Note: the PDK is modified. The flow below ran on IHP SG13G2 with a modified .lib file, in which the cells' delays, pin capacitances and power were randomly rescaled. The results are therefore not those of the original IHP SG13G2. The other PDK files (.lef, .gds, wire RC) are unchanged.

==> src/rtl/vo_pkg.sv <==
// Shared types and defaults for the visual-odometry keypoint path.
// Holds the keypoint buffer FSM state type and default buffer sizing.
package vo_pkg;

    typedef enum logic [1:0] {
        ST_IDLE  = 2'd0,
        ST_FILL  = 2'd1,
        ST_DRAIN = 2'd2
    } kb_state_e;

    localparam int KB_SIZE  = 100;
    localparam int KB_CNT_W = 10;

endpackage

==> src/rtl/key_buffer_ctrl_if.sv <==
// Keypoint buffer handshake bundle: detector/matcher handshakes,
// buffer strobes and occupancy. master = controller, slave = counter.
interface key_buffer_ctrl_if #(
    parameter int CNT_W = 10
);

    logic             kp_valid;
    logic             kp_ready;
    logic             pop_valid;
    logic             pop_ready;
    logic             flag;
    logic             hit;
    logic [CNT_W-1:0] count;

    modport master (
        input  kp_valid,
        input  pop_ready,
        input  count,
        output kp_ready,
        output pop_valid,
        output flag,
        output hit
    );

    modport slave (
        input  flag,
        input  hit,
        output count
    );

endinterface

==> src/rtl/key_occ_counter.sv <==
// Keypoint buffer occupancy counter: count + push - pop,
// held inside [0, SIZE] even if the strobes misbehave.
module key_occ_counter
    import vo_pkg::*;
#(
    parameter int SIZE  = KB_SIZE,
    parameter int CNT_W = KB_CNT_W
) (
    input  logic             i_clk,
    input  logic             i_rst_n,
    key_buffer_ctrl_if.slave bus
);

    localparam logic [CNT_W-1:0] FULL = CNT_W'(SIZE);

    logic [CNT_W-1:0] count_q;

    // Up on insert only, down on consume only, hold on both or neither.
    always_ff @(posedge i_clk) begin
        if (!i_rst_n) begin
            count_q <= '0;
        end else if (bus.flag && !bus.hit && count_q < FULL) begin
            count_q <= count_q + 1'b1;
        end else if (bus.hit && !bus.flag && count_q != '0) begin
            count_q <= count_q - 1'b1;
        end
    end

    assign bus.count = count_q;

endmodule

==> src/rtl/key_buffer_ctrl.sv <==
// Keypoint buffer controller: IDLE/FILL/DRAIN frame FSM, push/pop strobes.
// Define KEY_BUF_CTRL_DROP_CNT_EN to build the per-frame drop counter.
module key_buffer_ctrl
    import vo_pkg::*;
#(
    parameter int SIZE  = KB_SIZE,
    parameter int CNT_W = KB_CNT_W
) (
    input  logic             i_clk,
    input  logic             i_rst_n,
    input  logic             i_frame_start,
    input  logic             i_frame_end,
    input  logic             i_kp_valid,
    output logic             o_kp_ready,
    output logic             o_pop_valid,
    input  logic             i_pop_ready,
    output logic             o_flag,
    output logic             o_hit,
    output logic [CNT_W-1:0] o_count,
    output logic [1:0]       o_state,
    output logic [15:0]      o_drop_cnt
);

    localparam logic [CNT_W-1:0] FULL = CNT_W'(SIZE);

    key_buffer_ctrl_if #(.CNT_W(CNT_W)) bus ();

    kb_state_e state_q;
    kb_state_e state_d;
    logic      pending_q;
    logic      full;
    logic      empty;
    logic      accept;
    logic      push;
    logic      pop;
    logic      start_fill;

    assign bus.kp_valid  = i_kp_valid;
    assign bus.pop_ready = i_pop_ready;

    assign full  = (bus.count >= FULL);
    assign empty = (bus.count == '0);

    // Handshakes are gated by reset so an abandoned frame emits no strobes.
    assign bus.kp_ready  = i_rst_n && (state_q == ST_FILL);
    assign bus.pop_valid = i_rst_n && !empty &&
                           (state_q == ST_FILL || state_q == ST_DRAIN);

    assign accept = bus.kp_valid && bus.kp_ready;
    assign pop    = bus.pop_valid && bus.pop_ready;
    assign push   = accept && (!full || pop);

    assign bus.flag = push;
    assign bus.hit  = pop;

    key_occ_counter #(
        .SIZE  (SIZE),
        .CNT_W (CNT_W)
    ) u_occ (
        .i_clk   (i_clk),
        .i_rst_n (i_rst_n),
        .bus     (bus.slave)
    );

    // Frame sequencing; a start seen while draining resumes FILL when empty.
    always_comb begin
        state_d = state_q;
        case (state_q)
            ST_IDLE: begin
                if (i_frame_start) state_d = ST_FILL;
            end
            ST_FILL: begin
                if (i_frame_end) state_d = ST_DRAIN;
            end
            ST_DRAIN: begin
                if (empty) begin
                    state_d = (pending_q || i_frame_start) ? ST_FILL : ST_IDLE;
                end
            end
            default: state_d = ST_IDLE;
        endcase
    end

    // State register.
    always_ff @(posedge i_clk) begin
        if (!i_rst_n) begin
            state_q <= ST_IDLE;
        end else begin
            state_q <= state_d;
        end
    end

    // Remember a frame start that arrives before the drain has finished.
    always_ff @(posedge i_clk) begin
        if (!i_rst_n) begin
            pending_q <= 1'b0;
        end else if (state_q != ST_DRAIN || state_d != ST_DRAIN) begin
            pending_q <= 1'b0;
        end else if (i_frame_start) begin
            pending_q <= 1'b1;
        end
    end

    assign start_fill = (state_d == ST_FILL) && (state_q != ST_FILL);

`ifdef KEY_BUF_CTRL_DROP_CNT_EN
    logic        drop;
    logic [15:0] drop_q;

    assign drop = accept && full && !pop;

    // Per-frame drop tally, cleared on frame entry, saturating.
    always_ff @(posedge i_clk) begin
        if (!i_rst_n) begin
            drop_q <= '0;
        end else if (start_fill) begin
            drop_q <= '0;
        end else if (drop && drop_q != 16'hFFFF) begin
            drop_q <= drop_q + 16'd1;
        end
    end

    assign o_drop_cnt = drop_q;
`else
    logic unused_start_fill;

    assign unused_start_fill = start_fill;
    assign o_drop_cnt        = '0;
`endif

    assign o_kp_ready  = bus.kp_ready;
    assign o_pop_valid = bus.pop_valid;
    assign o_flag      = bus.flag;
    assign o_hit       = bus.hit;
    assign o_count     = bus.count;
    assign o_state     = state_q;

endmodule

==> config.mk <==
export PLATFORM = ihp-sg13g2
export DESIGN_NAME = key_buffer_ctrl
export DESIGN_NICKNAME = d
export VERILOG_FILES = /design/src/rtl/vo_pkg.sv /design/src/rtl/key_buffer_ctrl_if.sv /design/src/rtl/key_occ_counter.sv /design/src/rtl/key_buffer_ctrl.sv
export SDC_FILE = /design/constraint.sdc
export NUM_CORES = 1
export LEC_CHECK = 0
export BUFFER_PORTS_ARGS = -buffer_cell sg13g2_buf_4
export CAP_MARGIN = 10
export CORE_UTILIZATION = 45
export CTS_CLUSTER_SIZE = 8
export DETAILED_ROUTE_END_ITERATION = 12
export GPL_TIMING_DRIVEN = 0
export LIB_FILES = /design/modified/sg13g2_stdcell_typ_1p20V_25C.lib
export MAX_ROUTING_LAYER = Metal4
export PLACE_DENSITY_LB_ADDON = 0.25
export RECOVER_POWER = 25
export REMOVE_ABC_BUFFERS = 1
export SLEW_MARGIN = 15
export SYNTH_ARGS = -nofsm -noshare
export SYNTH_HDL_FRONTEND = slang
export SYNTH_SLANG_ARGS = --single-unit
==> constraint.sdc <==
create_clock -name i_clk -period 1.7 [get_ports i_clk]
set_input_delay 0.085 -clock i_clk [delete_from_list [all_inputs] [get_ports i_clk]]
set_output_delay 0.085 -clock i_clk [all_outputs]
set_load 0.02 [all_outputs]
==> ihp-sg13g2_excerpts/config.mk <==
# Some lines of ihp-sg13g2/config.mk
# The design's config.mk overrides what is set with ?=.
export DONT_USE_CELLS += \
sg13g2_lgcp_1 \
sg13g2_sighold \
sg13g2_slgcp_1 \
sg13g2_dfrbp_2
export CORE_MARGIN ?= 17.5
export PLACE_DENSITY ?= 0.65
export MIN_ROUTING_LAYER    ?= Metal2
export MAX_ROUTING_LAYER    ?= Metal5
==> ihp-sg13g2_excerpts/tech.lef <==
# Some lines of ihp-sg13g2/lef/sg13g2_tech.lef
LAYER Metal1
  TYPE ROUTING ;
  DIRECTION HORIZONTAL ;
  PITCH 0.42 ;
  WIDTH 0.16 ;
END Metal1
LAYER Metal2
  TYPE ROUTING ;
  DIRECTION VERTICAL ;
  PITCH 0.48 ;
  WIDTH 0.20 ;
END Metal2
LAYER Metal3
  TYPE ROUTING ;
  DIRECTION HORIZONTAL ;
  PITCH 0.42 ;
  WIDTH 0.20 ;
END Metal3
LAYER Metal4
  TYPE ROUTING ;
  DIRECTION VERTICAL ;
  PITCH 0.48 ;
  WIDTH 0.20 ;
END Metal4
LAYER Metal5
  TYPE ROUTING ;
  DIRECTION HORIZONTAL ;
  PITCH 0.42 ;
  WIDTH 0.20 ;
END Metal5
# Some lines of ihp-sg13g2/lef/sg13g2_stdcell.lef
SITE CoreSite
  CLASS CORE ;
  SIZE 0.48 BY 3.78 ;
END CoreSite
==> ihp-sg13g2_excerpts/setRC.tcl <==
# Some lines of ihp-sg13g2/setRC.tcl
# Resistance in kohm and capacitance in pF, per um of wire. Final timing uses extracted values instead.
set_layer_rc -layer Metal2 -resistance 2.53519E-03 -capacitance 1.69121E-04
set_layer_rc -layer Metal3 -resistance 1.54329E-03 -capacitance 1.82832E-04
set_layer_rc -layer Metal4 -resistance 6.31424E-04 -capacitance 1.66454E-04
set_layer_rc -layer Metal5 -resistance 6.84051E-04 -capacitance 8.57431E-05
set_wire_rc -signal -resistance 2.07259E-03 -capacitance 1.73072E-04
set_wire_rc -clock -resistance 2.48603E-03 -capacitance 1.44812E-04
==> ihp-sg13g2_excerpts/modified/cells.lib <==
/* modified .lib: these are not the original PDK's values */
/* An excerpt, not the whole library; the values are the modified ones that the flow read. Cells:
   for some kinds of gate, the type with the most total area after synthesis of the first run. It
   also covers part of the worst setup path after layout of the first run. Delay tables are given
   for some arcs of that path, cut to the rows and columns near its slews and loads. Further tables
   are examples, with their first few index points only. Everything else is left out. */
/* /design/modified/sg13g2_stdcell_typ_1p20V_25C.lib (modified) */
library (sg13g2_stdcell_typ_1p20V_25C) {
  delay_model : table_lookup;
  capacitive_load_unit (1,pf);
  leakage_power_unit : "1pW";
  time_unit : "1ns";
  voltage_unit : "1V";
  nom_voltage : 1.2;
  power_lut_template (POWER_7x7ds1) {
    variable_1 : input_transition_time;
    variable_2 : total_output_net_capacitance;
  }
  lu_table_template (TIMING_DELAY_7x7ds1) {
    variable_1 : input_net_transition;
    variable_2 : total_output_net_capacitance;
  }
  power_lut_template (passive_POWER_7x1ds1) {
    variable_1 : input_transition_time;
  }
  cell (sg13g2_a21oi_1) {
    area : 9.072;
    cell_leakage_power : 154.544;
    pin (Y) {
      direction : "output";
      function : "!((A1*A2)+B1)";
      timing () {
        related_pin : "A1";
        timing_sense : negative_unate;
        timing_type : combinational;
        cell_rise (TIMING_DELAY_7x7ds1) {
          index_1 ("0.0186, 0.0966, 0.174");
          index_2 ("0.001, 0.0234");
          values ( \
            "0.03659, 0.139388", \
            "0.0566653, 0.164706", \
            "0.0676545, 0.185993" \
          );
        }
      }
    }
    pin (A1) {
      direction : "input";
      capacitance : 0.00274267;
    }
    pin (A2) {
      direction : "input";
      capacitance : 0.00277504;
    }
    pin (B1) {
      direction : "input";
      capacitance : 0.00261924;
    }
  }
  cell (sg13g2_and2_1) {
    area : 9.072;
    cell_leakage_power : 143.114;
    pin (X) {
      direction : "output";
      function : "(A*B)";
    }
    pin (A) {
      direction : "input";
      capacitance : 0.00195777;
    }
    pin (B) {
      direction : "input";
      capacitance : 0.00195281;
    }
  }
  cell (sg13g2_and3_1) {
    area : 12.7008;
    pin (X) {
      direction : "output";
      function : "(A*B*C)";
      timing () {
        related_pin : "B";
        timing_sense : positive_unate;
        timing_type : combinational;
        cell_fall (TIMING_DELAY_7x7ds1) {
          index_1 ("0.0186, 0.0966");
          index_2 ("0.001, 0.0234, 0.039");
          values ( \
            "0.0669709, 0.125766, 0.161725", \
            "0.104548, 0.164412, 0.200402" \
          );
        }
      }
    }
    pin (A) {
      direction : "input";
      capacitance : 0.0019525;
    }
    pin (B) {
      direction : "input";
      capacitance : 0.0019361;
    }
    pin (C) {
      direction : "input";
      capacitance : 0.00194231;
    }
  }
  cell (sg13g2_and4_1) {
    area : 14.5152;
    pin (X) {
      direction : "output";
      function : "(A*B*C*D)";
      timing () {
        related_pin : "C";
        timing_sense : positive_unate;
        timing_type : combinational;
        cell_fall (TIMING_DELAY_7x7ds1) {
          index_1 ("0.0966, 0.174, 0.3294, 0.6408");
          index_2 ("0.001, 0.0234, 0.039, 0.0648");
          values ( \
            "0.113955, 0.174525, 0.210566, 0.269309", \
            "0.141201, 0.203368, 0.239441, 0.29818", \
            "0.181065, 0.246368, 0.282562, 0.341434", \
            "0.236226, 0.309351, 0.345433, 0.404352" \
          );
        }
      }
    }
    pin (A) {
      direction : "input";
      capacitance : 0.00182472;
    }
    pin (B) {
      direction : "input";
      capacitance : 0.00192176;
    }
    pin (C) {
      direction : "input";
      capacitance : 0.00191822;
    }
    pin (D) {
      direction : "input";
      capacitance : 0.00192435;
    }
  }
  cell (sg13g2_buf_1) {
    area : 7.2576;
    cell_leakage_power : 212.912;
    pin (X) {
      direction : "output";
      function : "A";
      timing () {
        related_pin : "A";
        timing_sense : positive_unate;
        timing_type : combinational;
        cell_fall (TIMING_DELAY_7x7ds1) {
          index_1 ("0.0186, 0.0966, 0.174");
          index_2 ("0.001, 0.0234, 0.039");
          values ( \
            "0.0537523, 0.110049, 0.145629", \
            "0.0871909, 0.144979, 0.180627", \
            "0.107529, 0.166733, 0.202492" \
          );
        }
      }
      internal_power () {
        related_pin : "A";
        rise_power (POWER_7x7ds1) {
          index_1 ("0.0186, 0.0966");
          index_2 ("0.001, 0.0234, 0.039");
          values ( \
            "0.00811448, 0.00869668, 0.00868172", \
            "0.00772913, 0.00820634, 0.00831539" \
          );
        }
      }
    }
    pin (A) {
      direction : "input";
      capacitance : 0.00226339;
    }
  }
  cell (sg13g2_dfrbpq_1) {
    area : 48.9888;
    cell_leakage_power : 678.986;
    pin (Q) {
      direction : "output";
      function : "IQ";
      timing () {
        related_pin : "CLK";
        timing_sense : non_unate;
        timing_type : rising_edge;
        cell_fall (TIMING_DELAY_7x7ds1) {
          index_1 ("0.0186, 0.0966");
          index_2 ("0.001, 0.0234");
          values ( \
            "0.118799, 0.161021", \
            "0.147758, 0.190077" \
          );
        }
      }
    }
    pin (CLK) {
      direction : "input";
      capacitance : 0.00243732;
      internal_power () {
        rise_power (passive_POWER_7x1ds1) {
          index_1 ("0.0186, 0.0966, 0.174");
          values ( \
            "0.0143608, 0.0138587, 0.013893" \
          );
        }
      }
    }
    pin (D) {
      direction : "input";
      capacitance : 0.00124927;
    }
    pin (RESET_B) {
      direction : "input";
      capacitance : 0.00447626;
    }
    ff (IQ,IQN) {
      clear : "RESET_B'";
      clocked_on : "CLK";
      next_state : "D";
    }
  }
  cell (sg13g2_inv_1) {
    area : 5.4432;
    cell_leakage_power : 73.7137;
    pin (Y) {
      direction : "output";
      function : "!(A)";
      timing () {
        related_pin : "A";
        timing_sense : negative_unate;
        timing_type : combinational;
        cell_rise (TIMING_DELAY_7x7ds1) {
          index_1 ("0.0186, 0.0966");
          index_2 ("0.001, 0.0234");
          values ( \
            "0.0131614, 0.054334", \
            "0.0254934, 0.0815226" \
          );
        }
      }
    }
    pin (A) {
      direction : "input";
      capacitance : 0.00243733;
    }
  }
  cell (sg13g2_mux2_1) {
    area : 18.144;
    cell_leakage_power : 256.193;
    pin (X) {
      direction : "output";
      function : "(!S*A0)+(S*A1)";
      timing () {
        related_pin : "A0";
        timing_sense : positive_unate;
        timing_type : combinational;
        cell_rise (TIMING_DELAY_7x7ds1) {
          index_1 ("0.0186, 0.0966");
          index_2 ("0.001, 0.0234, 0.039");
          values ( \
            "0.0419918, 0.0795274, 0.103121", \
            "0.0608677, 0.0985802, 0.122225" \
          );
        }
      }
      internal_power () {
        related_pin : "S";
        rise_power (POWER_7x7ds1) {
          index_1 ("0.0186, 0.0966, 0.174");
          index_2 ("0.001, 0.0234");
          values ( \
            "0.0122536, 0.0127674", \
            "0.0121303, 0.0126181", \
            "0.0120882, 0.0124804" \
          );
        }
      }
    }
    pin (A0) {
      direction : "input";
      capacitance : 0.00247469;
    }
    pin (A1) {
      direction : "input";
      capacitance : 0.0025673;
    }
    pin (S) {
      direction : "input";
      capacitance : 0.00449478;
    }
  }
  cell (sg13g2_nand2_1) {
    area : 7.2576;
    cell_leakage_power : 148.679;
    pin (Y) {
      direction : "output";
      function : "!(A*B)";
    }
    pin (A) {
      direction : "input";
      capacitance : 0.00256848;
    }
    pin (B) {
      direction : "input";
      capacitance : 0.00265053;
    }
  }
  cell (sg13g2_nand3_1) {
    area : 9.072;
    pin (Y) {
      direction : "output";
      function : "!(A*B*C)";
      timing () {
        related_pin : "C";
        timing_sense : negative_unate;
        timing_type : combinational;
        cell_fall (TIMING_DELAY_7x7ds1) {
          index_1 ("0.0966, 0.174");
          index_2 ("0.001, 0.0234");
          values ( \
            "0.0787483, 0.212575", \
            "0.0948945, 0.237674" \
          );
        }
      }
    }
    pin (A) {
      direction : "input";
      capacitance : 0.002563;
    }
    pin (B) {
      direction : "input";
      capacitance : 0.00267845;
    }
    pin (C) {
      direction : "input";
      capacitance : 0.00265146;
    }
  }
  cell (sg13g2_nor2_1) {
    area : 7.2576;
    cell_leakage_power : 134.336;
    pin (Y) {
      direction : "output";
      function : "!(A+B)";
    }
    pin (A) {
      direction : "input";
      capacitance : 0.00319271;
    }
    pin (B) {
      direction : "input";
      capacitance : 0.00306501;
    }
  }
  cell (sg13g2_nor4_2) {
    area : 21.7728;
    pin (Y) {
      direction : "output";
      function : "!(A+B+C+D)";
      timing () {
        related_pin : "A";
        timing_sense : negative_unate;
        timing_type : combinational;
        cell_rise (TIMING_DELAY_7x7ds1) {
          index_1 ("0.0966, 0.174");
          index_2 ("0.001, 0.0468");
          values ( \
            "0.0901956, 0.271999", \
            "0.101187, 0.284892" \
          );
        }
      }
    }
    pin (A) {
      direction : "input";
      capacitance : 0.00604682;
    }
    pin (B) {
      direction : "input";
      capacitance : 0.00600302;
    }
    pin (C) {
      direction : "input";
      capacitance : 0.00595566;
    }
    pin (D) {
      direction : "input";
      capacitance : 0.00581067;
    }
  }
  cell (sg13g2_o21ai_1) {
    area : 9.072;
    cell_leakage_power : 116.509;
    pin (Y) {
      direction : "output";
      function : "!((A1+A2)*B1)";
      timing () {
        related_pin : "A1";
        timing_sense : negative_unate;
        timing_type : combinational;
        cell_rise (TIMING_DELAY_7x7ds1) {
          index_1 ("0.0186, 0.0966, 0.174");
          index_2 ("0.001, 0.0234");
          values ( \
            "0.0414417, 0.138649", \
            "0.0591159, 0.15874", \
            "0.0706081, 0.175934" \
          );
        }
      }
    }
    pin (A1) {
      direction : "input";
      capacitance : 0.00300068;
    }
    pin (A2) {
      direction : "input";
      capacitance : 0.00297313;
    }
    pin (B1) {
      direction : "input";
      capacitance : 0.00285657;
    }
  }
  cell (sg13g2_or3_1) {
    area : 12.7008;
    cell_leakage_power : 175.569;
    pin (X) {
      direction : "output";
      function : "(A+B+C)";
      timing () {
        related_pin : "C";
        timing_sense : positive_unate;
        timing_type : combinational;
        cell_fall (TIMING_DELAY_7x7ds1) {
          index_1 ("0.0186, 0.0966");
          index_2 ("0.001, 0.0234");
          values ( \
            "0.095744, 0.159256", \
            "0.120109, 0.184175" \
          );
        }
      }
    }
    pin (A) {
      direction : "input";
      capacitance : 0.00282771;
    }
    pin (B) {
      direction : "input";
      capacitance : 0.00275512;
    }
    pin (C) {
      direction : "input";
      capacitance : 0.00261936;
    }
  }
  cell (sg13g2_tiehi) {
    area : 7.2576;
    cell_leakage_power : 105.1;
    pin (L_HI) {
      direction : "output";
      function : "1";
    }
  }
}
(results with the modified .lib)
### Use of the excerpt's cells after synthesis of the first run

Cells by type:

| cell | number | area (sq um) |
|---|---|---|
| dfrbpq_1 | 13 | 636.9 |
| buf_1 | 18 | 130.6 |
| mux2_1 | 6 | 108.9 |
| and2_1 | 11 | 99.8 |
| o21ai_1 | 11 | 99.8 |
| a21oi_1 | 8 | 72.6 |
| nand2_1 | 10 | 72.6 |
| and3_1 | 5 | 63.5 |
| nor2_1 | 8 | 58.1 |
| inv_1 | 8 | 43.5 |
| nor4_2 | 2 | 43.5 |
| or3_1 | 2 | 25.4 |
| and4_1 | 1 | 14.5 |
| nand3_1 | 1 | 9.1 |
| tiehi | 1 | 7.3 |
| types not in the excerpt (12) | 28 | 302.9 |
| all cells | 133 | 1788.8 |

### Worst setup path after layout of the first run, arc by arc

With extracted wires. A load is pins plus wire; the timer also models wire resistance, so a delay can differ from the table's value at that load.

| start of the path | value |
|---|---|
| kind | flip-flop to flip-flop |
| clock arrival at the launching flip-flop | 0.1769 ns |

Arcs:

| cell | arc | transitions | input wire delay (ns) | input slew (ns) | load capacitance (pF) | arc delay (ns) |
|---|---|---|---|---|---|---|
| dfrbpq_1 | CLK to Q | rise to fall | 0.0000 | 0.0772 | 0.0051 | 0.1483 |
| buf_1 | A to X | fall to fall | 0.0000 | 0.0196 | 0.0365 | 0.1401 |
| nor4_2 | A to Y | fall to rise | 0.0002 | 0.1203 | 0.0132 | 0.1419 |
| nand3_1 | C to Y | rise to fall | 0.0002 | 0.1109 | 0.0223 | 0.2105 |
| and4_1 | C to X | fall to fall | 0.0003 | 0.1940 | 0.0263 | 0.2156 |
| or3_1 | C to X | fall to fall | 0.0002 | 0.0925 | 0.0029 | 0.1241 |
| and3_1 | B to X | fall to fall | 0.0000 | 0.0289 | 0.0040 | 0.0798 |

| at the end point | value |
|---|---|
| arrival time | 1.2383 ns |
| data required time | 1.7997 ns |
| slack | 0.5615 ns |

(results with the modified .lib)
==> results.cfg, run 1 <==
[outcome]
status = finished, final reports clean

[timing]
max_slew_violations = 0
slew-limit-headroom_pct = 92.3
max_freq_mhz = 878
finalSetupViolations = 0
number_of_max_fanout_violations_in_the_final_report = 0
post-route-min-period_ns = 1.14
timing.final.crit_share_pct = 67.0
final.hold.worst_slack_ns = 0.0486
setup_tns_ns = 0
finalHoldViolCount = 0
skew_ns = 0.00931
grt_setup_unrepaired = no
max_slew.worst_pin.slew_ns = 0.194

[grt]
globalRouteTotalUtil_pct = 7.80
wire_length_of_the_first_global_routing_pass_um = 5900
grt_max_degree = 9
antenna_violations_before_repair = 0
first_global_vias = 982
grt-ovfl-total = 0

[clocking]
root_buffer = buf_2
tritoncts = built
cts_made_buffers = 3
clock_latency_ns = 0.18
cts.reportedPaths.clkPinSlew_ns = 0.08
ctsHtreeMaxLevel = 1
clock-sinks = 13
clk_path_buf_depth = 2
post_cts.repair.setup_buffers = 0
cts.repair.resized = 0
hold_buffers = 0

[worst_setup_path]
critical_path.startpoint_type = flop
setup.worst_path.end = u_occ.bus.count[0]
worstPathArrival_ns = 1.24
end_kind = flop
critical_path.reg2reg.startpoint = u_occ.bus.count[0]
regToRegSetupSlack_ns = 0.56
crit_start = u_occ.bus.count[0]
r2r-end = u_occ.bus.count[0]
worstPathMaxFanout = 8
rr_worst_depth = 6
crit_type = flop to flop
worst-endpoint-required_ns = 1.80

[floorplanning]
nWellTaps = 0
pin_count = 38
die_h_um = 98.1
starting_utilization_of_the_core_area_pct = 47.4
die-width_um = 98.1
design.die.area_um2 = 9610
num_rows = 16
core_region_area_um2 = 3770

[cells_and_area]
syn2layout_area_growth_pct = 21.5
nNetsFinal = 179
post-route-cell-area_um2 = 2170
drive_gt1_share_pct = 12.8
antenna_cells = 0
num-fill-cells = 235
mostFrequentLayoutCells = tielo (16), buf_4 (14), buf_1 (13), dfrbpq_1 (13), tiehi (13)
layout.cells.most_common = tielo

[synthesis]
synthTopCellsByArea = dfrbpq_1 (36%), buf_1 (7.3%), mux2_1 (6.1%)
mappedNetlistArea_um2 = 1790
synth_area_leader_cell = dfrbpq_1
syn_area_per_cell_um2 = 13.5
ys.warnings.count = 1
postSynth.topFlopCell = dfrbpq_1
synth.lib_cells_used.distinct = 27
yosys_register_bits = 13
synthesis.instances = 133
netlist.area_leader.share_pct = 35.6
synth_seq_area_share_pct = 35.6

[routing]
first_iter_violations = 41
num_vias = 903
detail_route.wl_per_cell_um = 21.2
post-route-drc-count = 0
ant_nets = 0
drtPass1Iterations = 4
drt-vias-per-instance = 5.25
detail_route.wirelength_um = 3640

[power_and_ir_drop]
power.ir.vdd_worst_v = 0.00293
leakage_nw = 183
power.density_nw_per_um2 = 348

[placement]
place_congestion = 0.634
dp.final_hpwl_um = 2990
placement.io_buffers = 21
placed_cell_area_um2 = 2190

[hold_path]
timing.hold.worst.class = primary input to flop

[flow_run]
maxCapViolations = 0
## worst min-delay path by stage
| stage | startpoint | to | depth (start not counted) |
|---|---|---|---|
| final | i_frame_start | pending_q | 3 |
| after global routing | i_frame_start | pending_q | 3 |
| after CTS | i_frame_start | pending_q | 3 |
| after detailed placement | pending_q | pending_q | 2 |
| after global placement | pending_q | pending_q | 2 |
| after floorplan | i_rst_n | u_occ.bus.count[7] | 2 |
## power by group
group	internal, W	switching [W]	total (W)
logic	0.0000395	0.0000486	0.0000881
registers	0.000539	0.00000396	0.000543
clock network	0.0000661	0.0000593	0.000126
## cells by family (layout without fill, tap and decap cells)
group / Yosys count / in the layout / synth area share [%]
flops: 13 / 13 / 35.6
simple gates: 60 / 60 / 33.0
other cells: 2 / 29 / 0.811
mux: 7 / 7 / 7.20
buf+inv: 27 / 39 / 10.5
compound gates: 24 / 24 / 12.9
## worst max-delay path, cell delays in order (launching register included)
cell and delay [ns]:
dfrbpq_1 0.15, buf_1 0.14, nor4_2 0.14, nand3_1 0.21
and4_1 0.22, or3_1 0.12, and3_1 0.08
## Yosys cell counts, types with 5 or more instances
cell type and n:
and2_1 11, nor2b_1 6, inv_1 8, nand2_1 10
dfrbpq_1 13, and3_1 5, buf_1 18, nor2_1 8
o21ai_1 11, a21oi_1 8, mux2_1 6
## registers in the layout (all words and copies together) (netlist names)
name,cells
pending_q,1
u_occ.bus.count,10
o_state,2
## layer usage
metal | wire (um) | up-vias | track usage, % | part of all wire (%)
Metal4 | 73 | 0 | 0 | 2.0
Metal5 | 0 | - | - | 0
Metal2 | 2020 | 388 | 15.2 | 55
Metal3 | 1550 | 15 | 8.09 | 42
Metal1 | - | 500 | - | -
## area by class of cell
| type | instances | area [um^2] | area share (%) |
|---|---|---|---|
| Tie cell | 29 | 210 | 9.68 |
| Timing Repair Buffer | 27 | 298 | 13.7 |
| Multi-Input combinational cell | 91 | 949 | 43.7 |
| Clock buffer | 4 | 36.3 | 1.67 |
| Inverter | 8 | 43.5 | 2.00 |
| Sequential cell | 13 | 637 | 29.3 |
## stage by stage
| stage | util [%] | worst slack, ns | total power [W] | instances |
|---|---|---|---|---|
| 3_5_place_dp | 58.0 | 0.543 | 0.000641 | 168 |
| 5_1_grt | 57.6 | 0.475 | 0.000777 | 172 |
| 3_3_place_gp | 56.8 | 0.688 | 0.000637 | 162 |
| 6_report | 57.6 | 0.561 | 0.000757 | 172 |
| 2_1_floorplan | - | 0.812 | 0.000608 | 141 |
| 4_1_cts | 58.9 | 0.549 | 0.000759 | 172 |
Note: power is estimated with default switching activity, not from simulation.
==> run 2, diff against run 1 <==
Clock period 1.7 ns to 1.12 ns, I/O delays scaled along.
(results with the modified .lib)
==> run 2 against run 1 <==
Net effect: hold slack got worse by 0.029 ns; core utilization up 1.7 points; total power rose by 53%; critical path type unchanged.
==> results.cfg, run 2 (same netlist as run 1, synthesis figures left out) <==
[outcome]
status = finished, final reports clean

[power_and_ir_drop]
p_switching_w = 0.000174
power.density_nw_per_um2 = 518
leakage_nw = 177
seq_power_share_pct = 71.2
power.clock.fraction_pct = 16.6
netSwitchingFraction_pct = 15.0
cell_internal_pwr_w = 0.000984
power_frac_comb_pct = 12.3
post-layout-total-power_w = 0.00116
power.ir.vdd_worst_v = 0.00444

[placement]
pre_cts_slack_ns = -0.00897
place_congestion = 0.634
post-place-cells = 168
dp.final_hpwl_um = 2990
placed_cell_area_um2 = 2190
placement.io_buffers = 21

[routing]
num_vias = 922
drt-vias-per-instance = 5.18
first_iter_violations = 93
ant_nets = 0
detail_route.wl_per_cell_um = 21.3
detail_route.wirelength_um = 3790
drtPass1Iterations = 4
post-route-drc-count = 0

[timing]
finalSetupViolations = 0
max_slew.worst_pin.slew_ns = 0.178
finalHoldViolCount = 0
skew_ns = 0.0110
slew-limit-headroom_pct = 92.9
max_freq_mhz = 949
timing.final.ws_setup_ns = 0.0662
max_slew_violations = 0
timing.final.crit_share_pct = 94.1
post-route-min-period_ns = 1.05
number_of_max_fanout_violations_in_the_final_report = 0
setup_tns_ns = 0

[floorplanning]
pin_count = 38
die_h_um = 98.1
num_rows = 16
die-width_um = 98.1
design.die.area_um2 = 9610
starting_utilization_of_the_core_area_pct = 47.4
core_region_area_um2 = 3770
nWellTaps = 0

[worst_setup_path]
worstPathMaxFanout = 8
critical_path.startpoint_type = flop
timing.critical_path.cells = nor2b_1, nand4_1, nor3_2, buf_1, mux2_2, mux2_1
critPathMaxStageDelay_ns = 0.22
worstPathArrival_ns = 1.14
crit_type = flop to flop
worst-endpoint-required_ns = 1.21
cp_slowest_cell = dfrbpq_1
end_kind = flop

[clocking]
clock-sinks = 13
cts_made_buffers = 3
root_buffer = buf_2
tritoncts = built
clk_path_buf_depth = 2
clock_latency_ns = 0.18
cts.reportedPaths.clkPinSlew_ns = 0.08
ctsHtreeMaxLevel = 1

[cells_and_area]
mostFrequentLayoutCells = tielo (16), buf_4 (16), buf_1 (15)
nNetsFinal = 185
syn2layout_area_growth_pct = 25.1
antenna_cells = 0
post-route-cell-area_um2 = 2240
num-fill-cells = 232
drive_gt1_share_pct = 15.2
finish.cell_count_without_fillers = 178
largest_reg_flops = 10

[grt]
first_global_vias = 993
antenna_violations_before_repair = 0
grt-ovfl-total = 0
globalRouteTotalUtil_pct = 7.92
grt_max_degree = 9
wire_length_of_the_first_global_routing_pass_um = 5980

[hold_path]
timing.hold.worst.class = primary input to flop

[flow_run]
maxCapViolations = 0
run 2: changes by cell type in the layout (fill, tap and decap cells not counted):
cell	previous run	this run
buf_2	4	6
and4_1	1	0
buf_1	13	15
buf_4	14	16
and4_2	0	1
run 2: power by group through the flow:
| stage | Combinational, W | Clock (W) | Sequential [W] |
|---|---|---|---|
| 6_report | 0.000142 | 0.000192 | 0.000824 |
| 5_1_grt | 0.000154 | 0.000216 | 0.000822 |
| 4_1_cts | 0.000136 | 0.000197 | 0.000823 |
| 3_5_place_dp | 0.000132 | 0 | 0.000842 |
| 3_3_place_gp | 0.000124 | 0 | 0.000843 |
| 2_1_floorplan | 0.0000779 | 0 | 0.000845 |
run 2: critical path: cells and delay by family (launching register included):
kind          cells  cell delay [ns]
flops             1             0.22
simple gates      3             0.51
buf+inv           1             0.11
mux               2             0.13
run 2: path summary, 6_finish.rpt:
kind              cells past startpoint            endpoint  slack, ns           from
hold / removal                        3           pending_q       0.02  i_frame_start
hold reg to reg                       2           pending_q       0.25      pending_q
setup reg to reg                      6  u_occ.bus.count[1]       0.07     o_state[0]
setup / recovery                      6  u_occ.bus.count[1]       0.07     o_state[0]
run 2: per-stage QoR:
| stage | util (%) | hold WS (ns) |
|---|---|---|
| after global placement | 56.8 | 0.203 |
| after global routing | 59.3 | 0.00125 |
| after detailed placement | 58.0 | 0.208 |
| final | 59.3 | 0.0198 |
| after CTS | 59.5 | 0.0126 |
| after floorplan | - | 0.115 |
run 2: what timing repair did:
item / CTS / global route
pin swaps: 1 / 3
gates resized for setup: 0 / 7
hold buffers: 0 / 0
endpoints found under the setup margin: 4 / 7
setup buffers: 3 / 3
run 2: area by class of cell:
| class | instances | area (um^2) | share of cell area [%] |
|---|---|---|---|
| multi-input cells | 91 | 951 | 42.5 |
| flip-flops and latches | 13 | 637 | 28.5 |
| repair buffers | 33 | 359 | 16.1 |
| tie cells | 29 | 210 | 9.41 |
| inverters | 8 | 43.5 | 1.95 |
| clock buffers | 4 | 36.3 | 1.62 |
run 2: layer usage:
layer,global-route usage [%],up-vias,routed length (um)
Metal5,-,-,0
Metal4,0,0,101
Metal3,8.12,15,1570
Metal2,15.6,395,2120
Metal1,-,512,-
==> run 3, diff against run 2 <==
--- a/constraint.sdc
+++ b/constraint.sdc
@@ -3,2 +3,2 @@
 set_output_delay 0.056 -clock i_clk [all_outputs]
-set_load 0.02 [all_outputs]
+set_load 0.05 [all_outputs]
(results with the modified .lib)
==> run 3 against run 2 <==
Net effect: setup slack improved by 0.0087 ns; combinational power grew 30%; core utilization rose by 0.34 points; clock-buffer cell count stayed put; non-clock buffer count did not move; sequential power barely moved; highest routed layer unchanged; fmax is 0.84% higher; first-iteration DRC count is 39% lower; critical path depth unchanged; die area stayed put; clock power about the same; design area rose by 0.57%.
==> results.cfg, run 3 (same netlist as run 1, synthesis figures left out) <==
[worst_setup_path]
end_kind = flop
critical_path.startpoint_type = flop
regToRegSetupSlack_ns = 0.07
rr_worst_depth = 6
crit_type = flop to flop
worst-endpoint-required_ns = 1.21
worstPathArrival_ns = 1.14
critical_path.reg2reg.startpoint = o_state[0]
worstPathMaxFanout = 8
r2r-end = u_occ.bus.count[1]

[placement]
dp.final_hpwl_um = 2990
place_congestion = 0.634
placement.io_buffers = 21
post-place-cells = 168

[cells_and_area]
drive_gt1_share_pct = 15.7
antenna_cells = 0
post_layout_utilization_of_the_core_pct = 59.6
mostFrequentLayoutCells = buf_4 (18), tielo (16), buf_1 (14)
nNetsFinal = 185
num-fill-cells = 227
largest_reg_flops = 10
layout.cells.most_common = buf_4
syn2layout_area_growth_pct = 25.8
finish.cell_count_without_fillers = 178

[routing]
num_vias = 919
ant_nets = 0
post-route-drc-count = 0
first_iter_violations = 57
detail_route.wl_per_cell_um = 21.2
drt-vias-per-instance = 5.16
detail_route.wirelength_um = 3780
drtPass1Iterations = 4

[grt]
antenna_violations_before_repair = 0
first_global_vias = 993
wire_length_of_the_first_global_routing_pass_um = 5980
grt-ovfl-total = 0
globalRouteTotalUtil_pct = 7.92
grt_max_degree = 9

[hold_path]
hold_path_depth = 3
hold_endpoint = pending_q
min_from = i_frame_start
timing.hold.worst.class = primary input to flop

[clocking]
root_buffer = buf_2
ctsHtreeMaxLevel = 1
tritoncts = built
cts_made_buffers = 3
clock_latency_ns = 0.18
clk_path_buf_depth = 2
cts.reportedPaths.clkPinSlew_ns = 0.08
clock-sinks = 13

[timing]
finalHoldViolCount = 0
max_slew_violations = 0
skew_ns = 0.0105
slew-limit-headroom_pct = 90.7
post-route-min-period_ns = 1.05
max_freq_mhz = 957
timing.final.crit_share_pct = 93.3
finalSetupViolations = 0
max_slew.worst_pin.slew_ns = 0.233
number_of_max_fanout_violations_in_the_final_report = 0

[floorplanning]
nWellTaps = 0
die-width_um = 98.1
num_rows = 16
pin_count = 38
die_h_um = 98.1
design.die.area_um2 = 9610
starting_utilization_of_the_core_area_pct = 47.4
core_region_area_um2 = 3770

[flow_run]
maxCapViolations = 0

[power_and_ir_drop]
power.ir.vdd_worst_v = 0.00472
power.density_nw_per_um2 = 534
leakage_nw = 178

[outcome]
status = finished, final reports clean
[run 3: worst max path at each step]
stage / from / end / slack, ns / cells past startpoint
floorplan: o_state[0] / o_flag / 0.06 / 4
global placement: u_occ.bus.count[0] / u_occ.bus.count[0] / 0.11 / 5
detailed placement: u_occ.bus.count[5] / u_occ.bus.count[0] / -0.009 / 6
CTS: u_occ.bus.count[5] / o_pop_valid / 0.04 / 7
global route: o_state[0] / u_occ.bus.count[1] / -0.005 / 6
finish: o_state[0] / u_occ.bus.count[1] / 0.07 / 6
[run 3: routing by layer]
layer	vias to the layer above	global-route usage [%]	wire length [um]
Metal4	0	0	90
Metal5	-	-	0
Metal2	390	15.6	2140
Metal1	512	-	-
Metal3	17	8.12	1560
[run 3: worst max-delay path: stages (launching register included)]
cell,delay (ns)
dfrbpq_1,0.22
nor2b_1,0.15
nand4_1,0.19
nor3_2,0.16
buf_1,0.11
mux2_2,0.05
mux2_1,0.08
[run 3: area by class of cell]
class	count	area [um^2]	share of cell area, %
clock buffers	4	36.3	1.61
inverters	8	43.5	1.94
multi-input cells	91	949	42.2
flip-flops and latches	13	639	28.4
tie cells	29	210	9.35
repair buffers	33	372	16.5
[run 3: per-stage QoR]
stage	instance area (um^2)	setup WS (ns)	TNS (ns)	hold WS, ns	power, W
after global routing	2250	-0.00489	-0.00489	0.00126	0.00124
after floorplan	1840	0.0585	0	0.115	0.000965
after CTS	2250	0.0361	0	0.0126	0.00120
after detailed placement	2190	-0.00897	-0.0113	0.208	0.00102
after global placement	2140	0.108	0	0.203	0.00101
final	2250	0.0750	0	0.0205	0.00120
[run 3: power by group]
| part | internal, W | switching, W | total, W |
|---|---|---|---|
| clock | 0.000100 | 0.0000908 | 0.000191 |
| combinational | 0.0000676 | 0.000118 | 0.000185 |
| sequential | 0.000818 | 0.00000634 | 0.000825 |
[run 3: repair_timing]
item	CTS	global route
setup endpoints to repair	5	7
hold buffers	0	0
setup buffers	3	3
pin swaps	1	3
resized for setup	0	8
